`config.mk`:
```
export PLATFORM = asap7
export DESIGN_NAME = sum_mult_arbiter_flat
export DESIGN_NICKNAME = d
export VERILOG_FILES = /design/src/rtl/sum_mult_arb_pkg.sv /design/src/rtl/sum_mult_arbiter_if.sv /design/src/rtl/sum_mult_arbiter_rr_arbiter2.sv /design/src/rtl/sum_mult_arbiter.sv /design/src/flat_wrapper.sv
export SDC_FILE = /design/constraint.sdc
export NUM_CORES = 1
export LEC_CHECK = 0
export BUFFER_PORTS_ARGS = -buffer_cell BUFx3_ASAP7_75t_R
export CAP_MARGIN = 10
export CORE_MARGIN = 1
export CORE_UTILIZATION = 50
export CORNER = BC
export CTS_CLUSTER_DIAMETER = 10
export DETAILED_ROUTE_END_ITERATION = 8
export GPL_TIMING_DRIVEN = 0
export PLACE_DENSITY = 0.81
export SLEW_MARGIN = 5
export SYNTH_ARGS = -nofsm -noshare
export SYNTH_HDL_FRONTEND = slang
export SYNTH_HIERARCHICAL = 1
export SYNTH_MINIMUM_KEEP_SIZE = 0
export SYNTH_SLANG_ARGS = --single-unit
```
`constraint.sdc`:
```
# times in ps, capacitances in fF
create_clock -name clk -period 265 [get_ports clk]
set_clock_uncertainty 10 [all_clocks]
set_input_delay 53 -clock clk [delete_from_list [all_inputs] [get_ports clk]]
set_output_delay 53 -clock clk [all_outputs]
set_load 0.5 [all_outputs]
```
`src/rtl/sum_mult_arb_pkg.sv`:
```
// ============================================================================
// Module   : sum_mult_arb_pkg
// Purpose  : Shared widths, opcodes and FSM state type for sum_mult_arbiter.
// Revision : 1.0  initial release
// ============================================================================
`default_nettype none

package sum_mult_arb_pkg;

   localparam int   DATA_W  = 16;
   localparam int   CNT_W   = 4;
   localparam logic OP_SUM  = 1'b0;
   localparam logic OP_MULT = 1'b1;

   typedef enum logic [1:0] {
      IDLE = 2'd0,
      WAIT = 2'd1,
      RESP = 2'd2
   } state_e;

   function automatic logic [1:0] idx_to_onehot(input logic idx);
      return idx ? 2'b10 : 2'b01;
   endfunction

endpackage : sum_mult_arb_pkg

`default_nettype wire

```
`src/rtl/sum_mult_arbiter_if.sv`:
```
// ============================================================================
// Module   : sum_mult_arbiter_if
// Purpose  : Request/response bundle between two requesters and the arbiter.
// Revision : 1.0  initial release
// ============================================================================
`default_nettype none

interface sum_mult_arbiter_if;
   import sum_mult_arb_pkg::*;

   logic [1:0]        req_valid;
   logic [1:0]        req_ready;
   logic [DATA_W-1:0] req0_a;
   logic [DATA_W-1:0] req0_b;
   logic [DATA_W-1:0] req1_a;
   logic [DATA_W-1:0] req1_b;
   logic [1:0]        req_op;
   logic              rsp_valid;
   logic              rsp_ready;
   logic              rsp_id;
   logic [DATA_W-1:0] rsp_data;

   modport master (
      output req_valid, req0_a, req0_b, req1_a, req1_b, req_op, rsp_ready,
      input  req_ready, rsp_valid, rsp_id, rsp_data
   );

   modport slave (
      input  req_valid, req0_a, req0_b, req1_a, req1_b, req_op, rsp_ready,
      output req_ready, rsp_valid, rsp_id, rsp_data
   );

endinterface : sum_mult_arbiter_if

`default_nettype wire

```
`src/rtl/sum_mult_arbiter_rr_arbiter2.sv`:
```
// ============================================================================
// Module   : rr_arbiter2
// Purpose  : Two-way round-robin grant with a registered priority pointer.
// Revision : 1.0  initial release
// ============================================================================
`default_nettype none

module rr_arbiter2
   import sum_mult_arb_pkg::*;
(
   input  logic       clk,
   input  logic       rst_n,
   input  logic [1:0] req,
   input  logic       advance,
   output logic [1:0] grant,
   output logic       grant_idx
);

   // prio_q names the requester that wins a tie; 0 out of reset
   logic prio_q;
   logic prio_d;

   always_comb begin
      grant_idx = 1'b0;
      case (req)
         2'b01:   grant_idx = 1'b0;
         2'b10:   grant_idx = 1'b1;
         2'b11:   grant_idx = prio_q;
         default: grant_idx = 1'b0;
      endcase
      grant  = (req == 2'b00) ? 2'b00 : idx_to_onehot(grant_idx);
      prio_d = advance ? ~grant_idx : prio_q;
   end

   always_ff @(posedge clk or negedge rst_n) begin
      if (!rst_n) begin
         prio_q <= 1'b0;
      end else begin
         prio_q <= prio_d;
      end
   end

endmodule : rr_arbiter2

`default_nettype wire

```
`src/rtl/sum_mult_arbiter.sv`:
```
// ============================================================================
// Module   : sum_mult_arbiter
// Purpose  : Arbitrates two requesters onto one shared sum/multiply unit.
//            Optional per-requester grant counters: SUM_MULT_ARB_STATS_EN.
// Revision : 1.0  initial release
// ============================================================================
`default_nettype none

module sum_mult_arbiter
   import sum_mult_arb_pkg::*;
#(
   parameter int ALU_LATENCY = 1
) (
   input  logic              clk,
   input  logic              rst_n,
   sum_mult_arbiter_if.slave bus,
   output logic [DATA_W-1:0] alu_a,
   output logic [DATA_W-1:0] alu_b,
   output logic              alu_op,
   input  logic [DATA_W-1:0] alu_out,
   output logic              busy
`ifdef SUM_MULT_ARB_STATS_EN
   ,
   output logic [DATA_W-1:0] grant_cnt0,
   output logic [DATA_W-1:0] grant_cnt1
`endif
);

   state_e            state_q,     state_d;
   logic [CNT_W-1:0]  cnt_q,       cnt_d;
   logic [DATA_W-1:0] alu_a_q,     alu_a_d;
   logic [DATA_W-1:0] alu_b_q,     alu_b_d;
   logic              alu_op_q,    alu_op_d;
   logic              rsp_valid_q, rsp_valid_d;
   logic              rsp_id_q,    rsp_id_d;
   logic [DATA_W-1:0] rsp_data_q,  rsp_data_d;
   logic              busy_q,      busy_d;

   logic [1:0] grant;
   logic       grant_idx;
   logic       hs;

   assign hs = (state_q == IDLE) && (bus.req_valid != 2'b00);

   rr_arbiter2 u_rr_arbiter2 (
      .clk       (clk),
      .rst_n     (rst_n),
      .req       (bus.req_valid),
      .advance   (hs),
      .grant     (grant),
      .grant_idx (grant_idx)
   );

   always_comb begin
      state_d     = state_q;
      cnt_d       = cnt_q;
      alu_a_d     = alu_a_q;
      alu_b_d     = alu_b_q;
      alu_op_d    = alu_op_q;
      rsp_valid_d = rsp_valid_q;
      rsp_id_d    = rsp_id_q;
      rsp_data_d  = rsp_data_q;
      busy_d      = busy_q;
      case (state_q)
         IDLE: begin
            if (hs) begin
               alu_a_d  = grant_idx ? bus.req1_a : bus.req0_a;
               alu_b_d  = grant_idx ? bus.req1_b : bus.req0_b;
               alu_op_d = bus.req_op[grant_idx];
               rsp_id_d = grant_idx;
               cnt_d    = CNT_W'(ALU_LATENCY);
               state_d  = WAIT;
               busy_d   = 1'b1;
            end
         end
         WAIT: begin
            // Counter runs out one edge after the unit's latency so the
            // capture sees the result the unit produced on that last edge.
            if (cnt_q == '0) begin
               rsp_data_d  = alu_out;
               rsp_valid_d = 1'b1;
               state_d     = RESP;
            end else begin
               cnt_d = cnt_q - 1'b1;
            end
         end
         RESP: begin
            if (bus.rsp_ready) begin
               rsp_valid_d = 1'b0;
               busy_d      = 1'b0;
               state_d     = IDLE;
            end
         end
         default: begin
            state_d     = IDLE;
            rsp_valid_d = 1'b0;
            busy_d      = 1'b0;
         end
      endcase
   end

   always_ff @(posedge clk or negedge rst_n) begin
      if (!rst_n) begin
         state_q     <= IDLE;
         cnt_q       <= '0;
         alu_a_q     <= '0;
         alu_b_q     <= '0;
         alu_op_q    <= 1'b0;
         rsp_valid_q <= 1'b0;
         rsp_id_q    <= 1'b0;
         rsp_data_q  <= '0;
         busy_q      <= 1'b0;
      end else begin
         state_q     <= state_d;
         cnt_q       <= cnt_d;
         alu_a_q     <= alu_a_d;
         alu_b_q     <= alu_b_d;
         alu_op_q    <= alu_op_d;
         rsp_valid_q <= rsp_valid_d;
         rsp_id_q    <= rsp_id_d;
         rsp_data_q  <= rsp_data_d;
         busy_q      <= busy_d;
      end
   end

   assign bus.req_ready = (state_q == IDLE) ? grant : 2'b00;
   assign bus.rsp_valid = rsp_valid_q;
   assign bus.rsp_id    = rsp_id_q;
   assign bus.rsp_data  = rsp_data_q;
   assign alu_a         = alu_a_q;
   assign alu_b         = alu_b_q;
   assign alu_op        = alu_op_q;
   assign busy          = busy_q;

`ifdef SUM_MULT_ARB_STATS_EN
   logic [DATA_W-1:0] grant_cnt0_q, grant_cnt0_d;
   logic [DATA_W-1:0] grant_cnt1_q, grant_cnt1_d;

   always_comb begin
      grant_cnt0_d = grant_cnt0_q;
      grant_cnt1_d = grant_cnt1_q;
      if (hs && !grant_idx && (grant_cnt0_q != '1)) begin
         grant_cnt0_d = grant_cnt0_q + 1'b1;
      end
      if (hs && grant_idx && (grant_cnt1_q != '1)) begin
         grant_cnt1_d = grant_cnt1_q + 1'b1;
      end
   end

   always_ff @(posedge clk or negedge rst_n) begin
      if (!rst_n) begin
         grant_cnt0_q <= '0;
         grant_cnt1_q <= '0;
      end else begin
         grant_cnt0_q <= grant_cnt0_d;
         grant_cnt1_q <= grant_cnt1_d;
      end
   end

   assign grant_cnt0 = grant_cnt0_q;
   assign grant_cnt1 = grant_cnt1_q;
`endif

endmodule : sum_mult_arbiter

`default_nettype wire
```
`src/flat_wrapper.sv`:
```
// flat-port wrapper written by rule: the top's interface ports become plain ports
module sum_mult_arbiter_flat import sum_mult_arb_pkg::*;
#(
   parameter int ALU_LATENCY = 1
)
  (clk, rst_n, alu_a, alu_b, alu_op, alu_out, busy, bus_req_valid, bus_req0_a, bus_req0_b, bus_req1_a, bus_req1_b, bus_req_op, bus_rsp_ready, bus_req_ready, bus_rsp_valid, bus_rsp_id, bus_rsp_data);
  sum_mult_arbiter_if bus_i ();
  input  logic clk;
  input  logic rst_n;
  output logic [DATA_W-1:0] alu_a;
  output logic [DATA_W-1:0] alu_b;
  output logic alu_op;
  input  logic [DATA_W-1:0] alu_out;
  output logic busy;
  input wire logic [$bits(bus_i.req_valid)-1:0] bus_req_valid;
  input wire logic [$bits(bus_i.req0_a)-1:0] bus_req0_a;
  input wire logic [$bits(bus_i.req0_b)-1:0] bus_req0_b;
  input wire logic [$bits(bus_i.req1_a)-1:0] bus_req1_a;
  input wire logic [$bits(bus_i.req1_b)-1:0] bus_req1_b;
  input wire logic [$bits(bus_i.req_op)-1:0] bus_req_op;
  input wire logic [$bits(bus_i.rsp_ready)-1:0] bus_rsp_ready;
  output wire logic [$bits(bus_i.req_ready)-1:0] bus_req_ready;
  output wire logic [$bits(bus_i.rsp_valid)-1:0] bus_rsp_valid;
  output wire logic [$bits(bus_i.rsp_id)-1:0] bus_rsp_id;
  output wire logic [$bits(bus_i.rsp_data)-1:0] bus_rsp_data;
  assign bus_i.req_valid = bus_req_valid;
  assign bus_i.req0_a = bus_req0_a;
  assign bus_i.req0_b = bus_req0_b;
  assign bus_i.req1_a = bus_req1_a;
  assign bus_i.req1_b = bus_req1_b;
  assign bus_i.req_op = bus_req_op;
  assign bus_i.rsp_ready = bus_rsp_ready;
  assign bus_req_ready = bus_i.req_ready;
  assign bus_rsp_valid = bus_i.rsp_valid;
  assign bus_rsp_id = bus_i.rsp_id;
  assign bus_rsp_data = bus_i.rsp_data;
  sum_mult_arbiter #(.ALU_LATENCY(ALU_LATENCY)) u_core (.clk(clk), .rst_n(rst_n), .bus(bus_i), .alu_a(alu_a), .alu_b(alu_b), .alu_op(alu_op), .alu_out(alu_out), .busy(busy));
endmodule
```
**Yosys cells after proc, flatten, opt, wreduce, memory -nomap -nowiden**

Cells that the tools add are included.

- Add/sub/neg operators: 1
- Multiply operators: 0
- Div/mod/pow operators: 0
- $lt $le $gt $ge: 1
- Equality and inequality tests: 8
- Shift operators: 0
- Mux-type cells: 20
- Bitwise operators: 3
- Reduce and logical (&&, ||, !) cells: 12

Operators by type and width:

| operator | count |
|---|---|
| 16-bit two-way mux | 2 |
| 2-bit two-way mux | 6 |
| 3-bit AND reduction | 4 |
| 4-bit two-way mux | 2 |
| 4-bit one-hot mux with 2 select lines | 1 |
| 2-bit == test (second input constant) | 3 |
| 2-bit inequality test (second input constant) | 3 |
| 1-bit one-hot mux with 3 select lines | 2 |
| 2-bit one-hot mux with 3 select lines | 1 |
| 1-bit two-way mux | 5 |
| 2-bit zero test | 2 |
| 4-bit zero test | 1 |
| 2-bit AND reduction | 2 |
| 2-bit nonzero test | 2 |
| 4-bit by 1-bit subtractor with 4-bit output (second input constant) | 1 |
| 1-bit NOT | 3 |
| 2-bit by 1-bit == test with 1-bit output (second input constant) | 1 |
| 1-bit by 2-bit less-than comparator with 1-bit output (second input constant) | 1 |
| 2-bit by 1-bit inequality test with 1-bit output (second input constant) | 1 |
| 1-bit one-hot mux with 2 select lines | 1 |
| 1-bit logical AND | 1 |

- Flip-flop bits (word level): 59
- Latch bits: 0
- Memory bits (writable): 0
- Bits in read-only memories: 0
- Bits of input ports: 87
- Logic and storage cells: 55
- Memories kept: 0

**Logic depth before layout (Yosys ltp)**

Gate-level depths: netlist (run 1).

- Word-level depth: 5
- Mapped depth: 7
- Mapped depth without buffers: 5

**Hierarchy**

Netlist (run 1), hierarchy kept.

By module, submodules not included:

| module | times used | cells an instance | area an instance (sq um) | seq. area each (sq um) |
|---|---|---|---|---|
| sum_mult_arbiter | 1 | 337 | 45.038 | 21.987 |
| rr_arbiter2 | 1 | 10 | 1.268 | 0.379 |

**Least setup slack after synthesis (run 1)**

OpenSTA, ideal clock, no wires.

- Path kind: in2reg
- Start point: input bus_req_valid[0]
- End point: register u_core.alu_a_q[0], in the netlist u_core/alu_a[0]
- Data arrival time: 168.9 ps
- Data required time: 239.8 ps
- Path slack: 70.8 ps
- Stages: 7
- Buffers on the path: 2
- Cells stage by stage: OR2x2 > NAND3x2 > INVx2 > BUFx6f > BUFx6f > OA211x2 > AOI21x1

- Cells in the longest elaborated chain, start to end: 3
- Elaborated cells on any way between the ends: 7

RTL lines:

| what | RTL line | text |
|---|---|---|
| from (decl) | flat_wrapper.sv:15 | `input wire logic [$bits(bus_i.req_valid)-1:0] bus_req_valid;` |
| 2-bit == test / 2-bit nonzero test (equally long branches) | sum_mult_arbiter_rr_arbiter2.sv:25, sum_mult_arbiter.sv:43 |  |
| 1-bit one-hot mux with 2 select lines / 1-bit logical AND (equally long branches) | sum_mult_arbiter_rr_arbiter2.sv:25, sum_mult_arbiter.sv:43 |  |
| 16-bit two-way mux / 2-bit AND reduction (equally long branches) | -- |  |
| to (signal assigned) | sum_mult_arbiter.sv:116 | `alu_a_q <= alu_a_d;` |
| to (decl) | sum_mult_arbiter.sv:31 | `logic [DATA_W-1:0] alu_a_q, alu_a_d;` |

Parallel ways exist; a longest one is shown, timed or not.
A chain may end at the register's enable or synchronous reset.

**Worst setup path in the final report (run 1)**

- Start point: register u_core.state_q[1]
- End point: output bus_req_ready[0]

- Cells in the longest elaborated chain, start to end: 2

RTL lines:

| what | RTL line | text |
|---|---|---|
| from (decl) | sum_mult_arbiter.sv:29 | `state_e state_q, state_d;` |
| from (signal assigned) | sum_mult_arbiter.sv:114 | `state_q <= state_d;` |
| 2-bit zero test | sum_mult_arbiter.sv:126 | `assign bus.req_ready = (state_q == IDLE) ? grant : 2'b00;` |
| 2-bit two-way mux | sum_mult_arbiter.sv:126 |  |
| to (decl) | flat_wrapper.sv:22 | `output wire logic [$bits(bus_i.req_ready)-1:0] bus_req_ready;` |

No other way between the ends.

==> summary.txt, run 1 <==
Synth
  • Yosys synthesis warning count: 34
  • Top-area cell type share of the netlist area: 48.3%
  • Number of distinct library cells after synthesis: 26
  • Leading cell types by total area after synthesis: DFFASRHQNx1_ASAP7_75t_R (48%), INVx1_ASAP7_75t_R (8.7%), OA211x2_ASAP7_75t_R (8.6%)
  • Post-Synthesis Mean Instance Area: 0.133 sq um
  • Cell type contributing the most total cell area after synthesis: DFFASRHQNx1_ASAP7_75t_R
  • Proportion of synthesized chip area in sequential cells: 48.3%
  • Netlist Area Pre-Place: approximately 46 sq um
  • Number of instances in the synthesized netlist: 347
  • Post-synthesis sequential element count: 59

Power
  • Internal Pwr Total: 1.19 mW
  • Power per unit of standard cell area: 28700 nW/um^2
  • Total power: 1.85 mW
  • Clock network fraction of total power: 13.0%
  • Leakage power: 32.7 nW
  • Maximum VDD drop: 7.36 mV
  • Reported net switching power: 0.666 mW
  • Fraction of power spent switching nets: 36.0%
  • Part of the total power dissipated in combinational logic: 50.7%
  • Sequential share of power: 36.3%

STA
  • Number of failing hold endpoints at the final stage: 0
  • Number of setup violations in the final report: 0
  • Post-route minimum period: 252 ps
  • Maximum clock frequency: 3970 MHz
  • Final Worst Setup Slack: 13.3 ps
  • Max-slew violation count: 0
  • Period Utilization, post-route: 95.0%
  • Rel. slew slack: between 50% and 60%
  • Worst-case hold slack: 10.6 ps
  • Worst Max-Slew Pin Slew: roughly 160 ps
  • Unrepaired setup endpoints after global routing: no
  • Setup TNS: 0 ps

Run
  • Max-cap violations: 0

Routing
  • Total number of vias: about 3800
  • Routed wire length on M3: 496 microns
  • Final routed wirelength across all metal layers: 1.04 mm
  • First-pass iteration count of the detailed router: 3
  • Detailed Route Iter0 Violations: 70
  • Residual DRC count: 0
  • Antenna-violating nets left: 0
  • Average wire per cell in the routed design: about 1.6 microns
  • M4 WL post-DR: 81 microns
  • Mean number of vias per cell: 6.01
  • Length of routed wiring on M2: 355 microns

Layout
  • Area growth from synthesis to layout: 39.6%
  • Final instance area: between 60 and 70 sq um
  • ANT cells: 0
  • Non-filler cells, final: 630
  • Post-layout net count: 642
  • Share of post-route cells with drive strength above 1: 40.2%
  • Utilization of the core after routing: 71.6%

Placement
  • Cell count after placement: a little over 600
  • Buffers added on ports: 140
  • Post-place setup slack: 44.7 ps
  • Area of placed instances: 63.1 sq um
  • DPL Wire Length: 824 microns
  • Placer congestion estimate: 0.549

Clocking
  • Setup repair bufs after CTS: 0
  • CTS tree: done
  • Deepest clock path buffer count: 2
  • CTS resizes: 0
  • H-tree depth reported by CTS: 3
  • CTS Hold Bufs: 0
  • Number of buffers created by CTS: 9
  • CTS Sinks: 59
  • Clock latency at the later pin of the worst-skew pair: roughly 44 ps
  • Root buffer selected by CTS: BUFx2_ASAP7_75t_R
  • Worst-path clk slew: 24 ps

Die
  • Overall die width: 11.6 microns
  • Number of I/O pins: 141
  • Die height: 11.6 microns
  • Row count: 35
  • Initial standard-cell utilization of the core: 51.3%
  • Die area: 135 sq um
  • Core region area: 90.3 sq um

Worst setup path
  • Crit end category: output pin
  • CP required: 202 ps
  • Launch point of the critical path: u_core/state_q[1]
  • Worst r2r src: u_core/u_rr_arbiter2/prio_q
  • Worst Setup Path Type: reg2out
  • Critical path fanouts, max: 10
  • Startpoint types: flop
  • Arrival time of the worst setup path: 189 ps

Global routing
  • Maximum number of pins on one net before global-route repair: 60
  • Gr ovfl total: 0
  • All-layer global routing usage: 9.62%
  • Via count of the first global-routing pass: between 3000 and 4000
  • Wire length of the first global-routing pass: 1.68 mm

Min path
  • Tightest Hold Check Type: in2reg
  • Startpoint of the worst hold path: bus_rsp_ready

Run status
  • Result of the run: finished, final reports clean
[Yosys cell counts]
cell	instances
DFFASRHQNx1_ASAP7_75t_R	59
OA211x2_ASAP7_75t_R	34
INVx1_ASAP7_75t_R	92
BUFx2_ASAP7_75t_R	18
AOI21x1_ASAP7_75t_R	33
INVx2_ASAP7_75t_R	2
OR3x1_ASAP7_75t_R	4
TIEHIx1_ASAP7_75t_R	2
NAND2x1_ASAP7_75t_R	37
OA21x2_ASAP7_75t_R	1
AO21x1_ASAP7_75t_R	21
NOR2x1_ASAP7_75t_R	2
BUFx3_ASAP7_75t_R	3
OR4x1_ASAP7_75t_R	1
AOI211x1_ASAP7_75t_R	2
AOI22x1_ASAP7_75t_R	2
BUFx6f_ASAP7_75t_R	3
AO32x1_ASAP7_75t_R	2
NAND2x2_ASAP7_75t_R	1
AND2x4_ASAP7_75t_R	2
AND4x1_ASAP7_75t_R	18
OR2x2_ASAP7_75t_R	1
AND2x2_ASAP7_75t_R	3
AND5x1_ASAP7_75t_R	1
NAND3x2_ASAP7_75t_R	1
AND3x1_ASAP7_75t_R	2
[metal layers]
| metal | GRT usage [%] | part of all wire [%] | vias up |
|---|---|---|---|
| M7 | 0 | 0 | - |
| M6 | 0 | 0 | 0 |
| M5 | 6.34 | 9.9 | 0 |
| M4 | 2.72 | 7.8 | 107 |
| M3 | 18.6 | 48 | 278 |
| M2 | 20.0 | 34 | 1938 |
| M1 | - | - | 1465 |
[power by group through the flow]
stage | registers (mW) | clock network, mW | logic (mW)
3_5_place_dp | 0.685 | 0 | 0.944
2_1_floorplan | 0.675 | 0 | 0.600
3_3_place_gp | 0.682 | 0 | 0.934
4_1_cts | 0.674 | 0.242 | 0.946
6_report | 0.673 | 0.241 | 0.939
5_1_grt | 0.682 | 0.254 | 0.987
[kinds of logic after synthesis]
logic type | count (synthesis) | share of synthesized area, %
DFF | 59 | 48.3
other | 2 | 0.189
and+or+nand+nor | 73 | 15.3
AOI/OAI and AO/OA | 95 | 23.0
buffers and inverters | 118 | 13.3
[worst max-delay path, cell delays in order (launching register included)]
cell and delay, ps:
DFFASRHQNx1_ASAP7_75t_R 54, BUFx3_ASAP7_75t_R 25, BUFx2_ASAP7_75t_R 27, AND3x1_ASAP7_75t_R 23
BUFx3_ASAP7_75t_R 13
[cell usage in the layout (no fill, tap or decap), types with 3 or more instances in the layout]
cell | netlist | routed
AND4x1_ASAP7_75t_R | 18 | 18
AND2x2_ASAP7_75t_R | 3 | 3
BUFx3_ASAP7_75t_R | 3 | 143
OR3x1_ASAP7_75t_R | 4 | 4
AO21x1_ASAP7_75t_R | 21 | 21
BUFx2_ASAP7_75t_R | 18 | 28
AOI21x1_ASAP7_75t_R | 33 | 33
TIEHIx1_ASAP7_75t_R | 2 | 59
NAND2x1_ASAP7_75t_R | 37 | 37
OA211x2_ASAP7_75t_R | 34 | 34
BUFx6f_ASAP7_75t_R | 3 | 3
INVx1_ASAP7_75t_R | 92 | 92
DFFASRHQNx1_ASAP7_75t_R | 59 | 59
[state kept, by name (all words and copies together), names as in the netlist]
register and flops:
u_core/u_rr_arbiter2/prio_q 1, u_core/alu_op 1, u_core/alu_b 16, u_core/busy 1, u_core/state_q 2, u_core/alu_a 16, u_core/bus.rsp_data 16, u_core/bus.rsp_id 1
u_core/cnt_q 4, u_core/bus.rsp_valid 1
[cell type report]
cell class                 instances  area [sq um]
fill                             520          25.7
sequential                        59          22.4
multi-input combinational        168          17.7
timing repair buffer             140          12.2
inverter                          94          4.14
tie                               59          2.58
tap                               70          2.04
buffer                            24          2.01
clock buffer                      13          1.31
clock inverter                     3         0.233
[worst paths after layout]
kind,to,slack (ps),depth (start not counted)
max in group asynchronous,u_core/alu_op,190,1
min,u_core/state_q[1],11,3
max,bus_req_ready[0],13,4
max reg2reg,u_core/bus.rsp_id,64,6
min in group asynchronous,u_core/alu_b[12],11,1
min reg2reg,u_core/alu_a[11],29,1
Note: power is estimated with default switching activity, not from simulation.
==> run 2, diff against run 1 <==
--- a/config.mk
+++ b/config.mk
@@ -15,2 +15,3 @@
 export GPL_TIMING_DRIVEN = 0
+export MAX_ROUTING_LAYER = M5
 export PLACE_DENSITY = 0.81
==> constraint.sdc (replaced) <==
# times in ps, capacitances in fF
create_clock -name clk -period 265 [get_ports clk]
set_clock_uncertainty 10 [all_clocks]
set_input_delay 26.5 -clock clk [delete_from_list [all_inputs] [get_ports clk]]
set_output_delay 26.5 -clock clk [all_outputs]
set_load 0.5 [all_outputs]
==> summary.txt, run 2 (synthesis gave the netlist of run 1 again) <==
Run status
  • Result of the run: finished, final reports clean

Routing
  • Detailed Route Iter0 Violations: 94 (+34%)
  • Residual DRC count: 0 (unchanged)
  • First-pass iteration count of the detailed router: 3 (unchanged)
  • Antenna-violating nets left: 0 (unchanged)
  • Final routed wirelength across all metal layers: 1.15 mm (+11%)
  • Mean number of vias per cell: 5.87 (-2.3%)
  • Total number of vias: 4253 (+12%)
  • Average wire per cell in the routed design: 1.59 microns (-3.1%)

Power
  • Leakage power: 37.1 nW (+13%)
  • Sequential share of power: 34.6% (-1.7 points)
  • Power per unit of standard cell area: 27300 nW/um^2 (-5.0%)
  • Fraction of power spent switching nets: 35.7% (-0.29 points)
  • Reported net switching power: 0.695 mW (+4.3%)
  • Total power: 1.95 mW (+5.1%)
  • Maximum VDD drop: 7.26 mV (-1.4%)
  • Clock network fraction of total power: 12.4% (-0.6 points)
  • Internal Pwr Total: 1.25 mW (+5.6%)
  • Part of the total power dissipated in combinational logic: 53.0% (+2.3 points)

STA
  • Unrepaired setup endpoints after global routing: no
  • Rel. slew slack: 47.4% (-3.6 points)
  • Worst Max-Slew Pin Slew: 168 ps (+11.7 ps)
  • Final Worst Setup Slack: 40.7 ps (+27.4 ps)
  • Maximum clock frequency: 4460 MHz (+12%)
  • Number of setup violations in the final report: 0 (unchanged)
  • Setup TNS: 0 ps (unchanged)
  • Number of failing hold endpoints at the final stage: 0 (unchanged)
  • Period Utilization, post-route: 84.6% (-10 points)
  • Post-route minimum period: 224 ps (-27.4 ps)
  • Max-slew violation count: 0 (unchanged)

Die
  • Number of I/O pins: 141 (unchanged)
  • Overall die width: 11.6 microns (unchanged)
  • Die height: 11.6 microns (unchanged)
  • Row count: 35 (unchanged)
  • Core region area: 90.3 sq um (unchanged)
  • Initial standard-cell utilization of the core: 51.3% (unchanged)
  • Die area: 135 sq um (unchanged)

Clocking
  • CTS Hold Bufs: 88 (+88)
  • Setup repair bufs after CTS: 0 (unchanged)
  • CTS Sinks: 59 (unchanged)
  • Worst-path clk slew: 24 ps (about the same)
  • Clock latency at the later pin of the worst-skew pair: 45 ps (about the same)
  • CTS resizes: 0 (unchanged)
  • H-tree depth reported by CTS: 3 (unchanged)
  • Number of buffers created by CTS: 9 (unchanged)
  • Deepest clock path buffer count: 2 (unchanged)
  • CTS tree: done
  • Root buffer selected by CTS: BUFx2_ASAP7_75t_R

Layout
  • Area growth from synthesis to layout: 54.4%
  • Most common library cell in the layout ignoring fill and taps: BUFx3_ASAP7_75t_R
  • Total area of multi-input combinational cells: 17.7 sq um (unchanged)
  • Top library cells by usage in the layout, fill and taps aside: BUFx3_ASAP7_75t_R (143), BUFx2_ASAP7_75t_R (122), INVx1_ASAP7_75t_R (92)
  • ANT cells: 0 (unchanged)
  • Combined flip-flop and latch cell area: 22.4 sq um (unchanged)
  • Share of post-route cells with drive strength above 1: 48.8% (+8.6 points)
  • Layout fillers: 446 (-14%)
  • Post-layout net count: 736 (+15%)
  • Final instance area: 71.5 sq um (+11%)

Worst setup path
  • Worst r2r src: u_core/state_q[0]
  • Crit path buffers/inverters: 3 (unchanged)
  • Critical path fanouts, max: 10 (unchanged)
  • Cells traversed along the worst timing path: BUFx3 -> BUFx2 -> AND3x1 -> BUFx3
  • Slowest library cell on the worst path: DFFASRHQNx1_ASAP7_75t_R
  • Worst reg-to-reg path cell count: 8 (+2)
  • Peak per-stage delay on the critical path: 54 ps (about the same)
  • CP required: 229 ps (+26 ps)
  • Startpoint types: flop
  • CP most frequent cell: BUFx3_ASAP7_75t_R
  • Endpoint of the most critical register-to-register path: u_core/alu_a[1]
  • Worst Setup Path Type: reg2out
  • Family of cells with the greatest summed delay on the critical path: buffers and inverters
  • Worst reg2reg setup slack: 54 ps (-10 ps)
  • Arrival time of the worst setup path: 188 ps (about the same)
  • Crit end category: output pin

Min path
  • Startpoint of the worst hold path: alu_out[15]
  • Worst hold path endpoint: u_core/bus.rsp_data[15]
  • Tightest Hold Check Type: in2reg
  • Cell depth of the worst hold path: 4 (+1)

Placement
  • Post-place setup slack: 69.3 ps (+24.6 ps)
  • Buffers added on ports: 140 (unchanged)
  • Placer congestion estimate: 0.582 (+6.0%)
  • DPL Wire Length: 824 microns (unchanged)
  • Area of placed instances: 63.1 sq um (unchanged)

Global routing
  • All-layer global routing usage: 14.0% (+4.4 points)
  • Maximum number of pins on one net before global-route repair: 60 (unchanged)
  • Via count of the first global-routing pass: 4128 (+12%)
  • Wire length of the first global-routing pass: 1.89 mm (+12%)
  • Gr ovfl total: 0 (unchanged)

Run
  • Max-cap violations: 0 (unchanged)
## run 2: worst max path at each step
stage / start / endpoint / slack [ps] / cells after the start
final: u_core/state_q[1] / bus_req_ready[0] / 41 / 4
after global routing: u_core/state_q[1] / bus_req_ready[0] / 32 / 4
after CTS: u_core/state_q[1] / bus_req_ready[0] / 39 / 4
after detailed placement: u_core/u_rr_arbiter2/prio_q / u_core/bus.rsp_id / 69 / 6
after global placement: bus_req_valid[1] / u_core/alu_a[0] / 71 / 8
after floorplan: u_core/u_rr_arbiter2/prio_q / u_core/bus.rsp_id / 82 / 6
## run 2: area by class of cell
cell class,instances,area share (%)
sequential,59,31.3
timing repair buffer,234,26.7
multi-input combinational,168,24.8
inverter,94,5.79
tie,59,3.61
tap,70,2.86
buffer,24,2.81
clock buffer,13,1.84
clock inverter,3,0.326
## run 2: stage by stage
stage	hold WS (ps)	std cells	util, %
6_report	1.73	724	79.1
5_1_grt	0.0237	724	79.1
4_1_cts	1.07	718	78.7
3_5_place_dp	29.3	614	69.8
3_3_place_gp	28.9	614	69.8
2_1_floorplan	-0.403	404	-
## run 2: worst reg2reg max path, stage delays in order, from the launching register on
cell,delay [ps]
DFFASRHQNx1_ASAP7_75t_R,42
BUFx3_ASAP7_75t_R,22
NAND3x2_ASAP7_75t_R,28
INVx2_ASAP7_75t_R,12
BUFx6f_ASAP7_75t_R,17
BUFx6f_ASAP7_75t_R,16
OA211x2_ASAP7_75t_R,28
BUFx2_ASAP7_75t_R,15
AOI21x1_ASAP7_75t_R,9
## run 2: power groups by stage
stage | Sequential, mW | Clock, mW | Combinational [mW]
CTS | 0.674 | 0.242 | 1.03
global route | 0.682 | 0.253 | 1.08
floorplan | 0.675 | 0 | 0.600
global placement | 0.682 | 0 | 0.934
detailed placement | 0.685 | 0 | 0.944
finish | 0.674 | 0.242 | 1.03
## run 2: per-layer routing
metal | up-vias | global-route usage [%] | wire length [microns]
M3 | 328 | 22.1 | 579
M2 | 2165 | 22.0 | 377
M1 | 1653 | - | -
M5 | 0 | 6.18 | 100
M7 | - | - | 0
M6 | 0 | - | 0
M4 | 107 | 2.48 | 97
==> run 3, diff against run 2 <==
Settings changed: CORE_UTILIZATION 50 to 46, PLACE_DENSITY 0.81 to 0.79.
Clock period 265 ps to 180 ps, I/O delays scaled along.
==> summary.txt, run 3 (synthesis gave the netlist of run 1 again) <==
Power
  • Total power: 3.12 mW (+60%)
  • Leakage power: 46.0 nW (+24%)
  • Maximum VDD drop: 14.5 mV (+100%)
  • Power per unit of standard cell area: 38100 nW/um^2 (+40%)

Routing
  • Mean number of vias per cell: 6.03 (+2.6%)
  • Residual DRC count: 0 (unchanged)
  • Total number of vias: 4936 (+16%)
  • First-pass iteration count of the detailed router: 5 (+2)
  • Antenna-violating nets left: 0 (unchanged)
  • Final routed wirelength across all metal layers: 1.59 mm (+38%)
  • Average wire per cell in the routed design: 1.94 microns (+22%)
  • Detailed Route Iter0 Violations: 114 (+21%)

Layout
  • Share of post-route cells with drive strength above 1: 56.6% (+7.8 points)
  • Area growth from synthesis to layout: 76.8%
  • ANT cells: 0 (unchanged)
  • Post-layout net count: 830 (+13%)
  • Non-filler cells, final: 819 (+13%)
  • Most common library cell in the layout ignoring fill and taps: BUFx2_ASAP7_75t_R
  • Final instance area: 81.9 sq um (+15%)
  • Top library cells by usage in the layout, fill and taps aside: BUFx2_ASAP7_75t_R (177), BUFx3_ASAP7_75t_R (162), INVx1_ASAP7_75t_R (92)
  • Layout fillers: 373 (-16%)

Worst setup path
  • Worst reg-to-reg path cell count: 8 (unchanged)
  • Arrival time of the worst setup path: 169 ps (-19 ps)
  • CP required: 152 ps (-77 ps)
  • Startpoint types: flop
  • Worst Setup Path Type: reg2out
  • Crit end category: output pin
  • Worst r2r src: u_core/u_rr_arbiter2/prio_q
  • Worst reg2reg setup slack: -15 ps (-69 ps)
  • Endpoint of the most critical register-to-register path: u_core/alu_a[10]
  • Critical path fanouts, max: 4 (-6)

Clocking
  • CTS tree: done
  • Clock latency at the later pin of the worst-skew pair: 44 ps (about the same)
  • Worst-path clk slew: 22 ps (-2 ps)
  • H-tree depth reported by CTS: 3 (unchanged)
  • CTS Sinks: 59 (unchanged)
  • Deepest clock path buffer count: 2 (unchanged)
  • Root buffer selected by CTS: BUFx2_ASAP7_75t_R
  • Number of buffers created by CTS: 9 (unchanged)

STA
  • Number of setup violations in the final report: 45 (+45)
  • Rel. slew slack: 56.0% (+8.7 points)
  • Final Worst Setup Slack: -17.2 ps (-58.0 ps)
  • Unrepaired setup endpoints after global routing: yes
  • Worst-case hold slack: -0.802 ps (-2.53 ps)
  • Maximum clock frequency: 5070 MHz
  • Max-slew violation count: 0 (unchanged)
  • Period Utilization, post-route: 110%
  • Post-route minimum period: 197 ps
  • Worst Max-Slew Pin Slew: 141 ps (-27.7 ps)
  • Number of failing hold endpoints at the final stage: 4 (+4)

Run status
  • Result of the run: complete, but fails checks
  • Violations in the final reports: negative hold slack, negative setup slack

Die
  • Row count: 36 (+2.9%)
  • Overall die width: 12.0 microns (+3.5%)
  • Core region area: 97.1 sq um (+7.5%)
  • Number of I/O pins: 141 (unchanged)
  • Die height: 12.0 microns (+3.5%)
  • Die area: 145 sq um (+7.2%)
  • Initial standard-cell utilization of the core: 47.7% (-3.6 points)

Global routing
  • Most Used Layer, Global Route: M3
  • M2 Usage GRT: 20.8% (-1.2 points)
  • M3 Track Usage GR: 24.7% (+2.6 points)
  • Gr ovfl total: 0 (unchanged)
  • All-layer global routing usage: 14.7% (+0.69 points)
  • Wire length of the first global-routing pass: 2.11 mm (+12%)
  • M4 Resource Use GR: 2.53% (+0.042 points)
  • Maximum number of pins on one net before global-route repair: 52 (-13%)
  • Via count of the first global-routing pass: 4491 (+8.8%)

Placement
  • DPL Wire Length: 844 microns (+2.4%)
  • Placer congestion estimate: 0.592 (+1.7%)
  • Area of placed instances: 63.2 sq um (+0.12%)
  • Buffers added on ports: 140 (unchanged)
  • Cell count after placement: 616 (+0.33%)

Min path
  • Tightest Hold Check Type: in2async

Run
  • Max-cap violations: 0 (unchanged)
[run 3: changes by cell type in the layout (fill, tap and decap cells not counted), sizes merged]
cell  before  now
BUF      271  367
INV       97   94
[run 3: routing by layer]
layer	vias up	wire [microns]
M1	1840	-
M2	2552	460
M3	415	848
M4	129	141
M5	0	139
M6	0	0
M7	-	0
[run 3: metrics by stage]
step | hold WS, ps | utilization [%] | worst slack [ps] | setup TNS, ps
floorplan | -8.90 | - | 0.603 | 0
global placement | 24.7 | 65.0 | -10.8 | -293
detailed placement | 24.8 | 65.0 | -11.1 | -353
CTS | -12.9 | 77.7 | -17.4 | -91.4
global route | -0.288 | 84.3 | -21.6 | -358
finish | -0.802 | 84.3 | -17.2 | -274
[run 3: worst max-delay path by stage]
stage / start / slack [ps] / cells past startpoint / to
finish: u_core/u_rr_arbiter2/prio_q / -17 / 5 / bus_req_ready[1]
global route: u_core/u_rr_arbiter2/prio_q / -22 / 5 / bus_req_ready[1]
CTS: u_core/u_rr_arbiter2/prio_q / -17 / 5 / bus_req_ready[1]
detailed placement: u_core/state_q[1] / -11 / 5 / u_core/state_q[1]
global placement: u_core/state_q[1] / -11 / 5 / u_core/state_q[1]
floorplan: u_core/state_q[1] / 0.6 / 5 / u_core/state_q[1]
[run 3: final cells by class]
| class | count | area [sq um] | share of cell area [%] |
|---|---|---|---|
| Buffer | 23 | 3.51 | 4.29 |
| Clock buffer | 15 | 1.72 | 2.10 |
| Inverter | 94 | 4.14 | 5.06 |
| Multi-Input combinational cell | 168 | 18.3 | 22.4 |
| Sequential cell | 59 | 22.4 | 27.3 |
| Tap cell | 72 | 2.10 | 2.57 |
| Tie cell | 59 | 2.58 | 3.15 |
| Timing Repair Buffer | 329 | 27.1 | 33.1 |
[run 3: repair_timing]
item                                    in CTS  in global routing
gates resized for setup                     12                 51
setup buffers                               11                 12
endpoints found under the hold margin      112                 18
pin swaps                                    3                 24
endpoints found under the setup margin      46                 37
hold buffers                               129                 30
cloned                                       0                  7
[run 3: worst max-delay path: stages (launching register included)]
cell and delay (ps):
DFFASRHQNx1_ASAP7_75t_R 53, NAND2x2_ASAP7_75t_R 13, AND2x4_ASAP7_75t_R 17, BUFx3_ASAP7_75t_R 12
AND3x1_ASAP7_75t_R 16, BUFx3_ASAP7_75t_R 13
[run 3: power by group]
group,total [mW],internal [mW],switching [mW]
combinational,1.72,0.952,0.767
sequential,0.995,0.839,0.156
clock,0.400,0.222,0.178
total,3.12,2.01,1.10
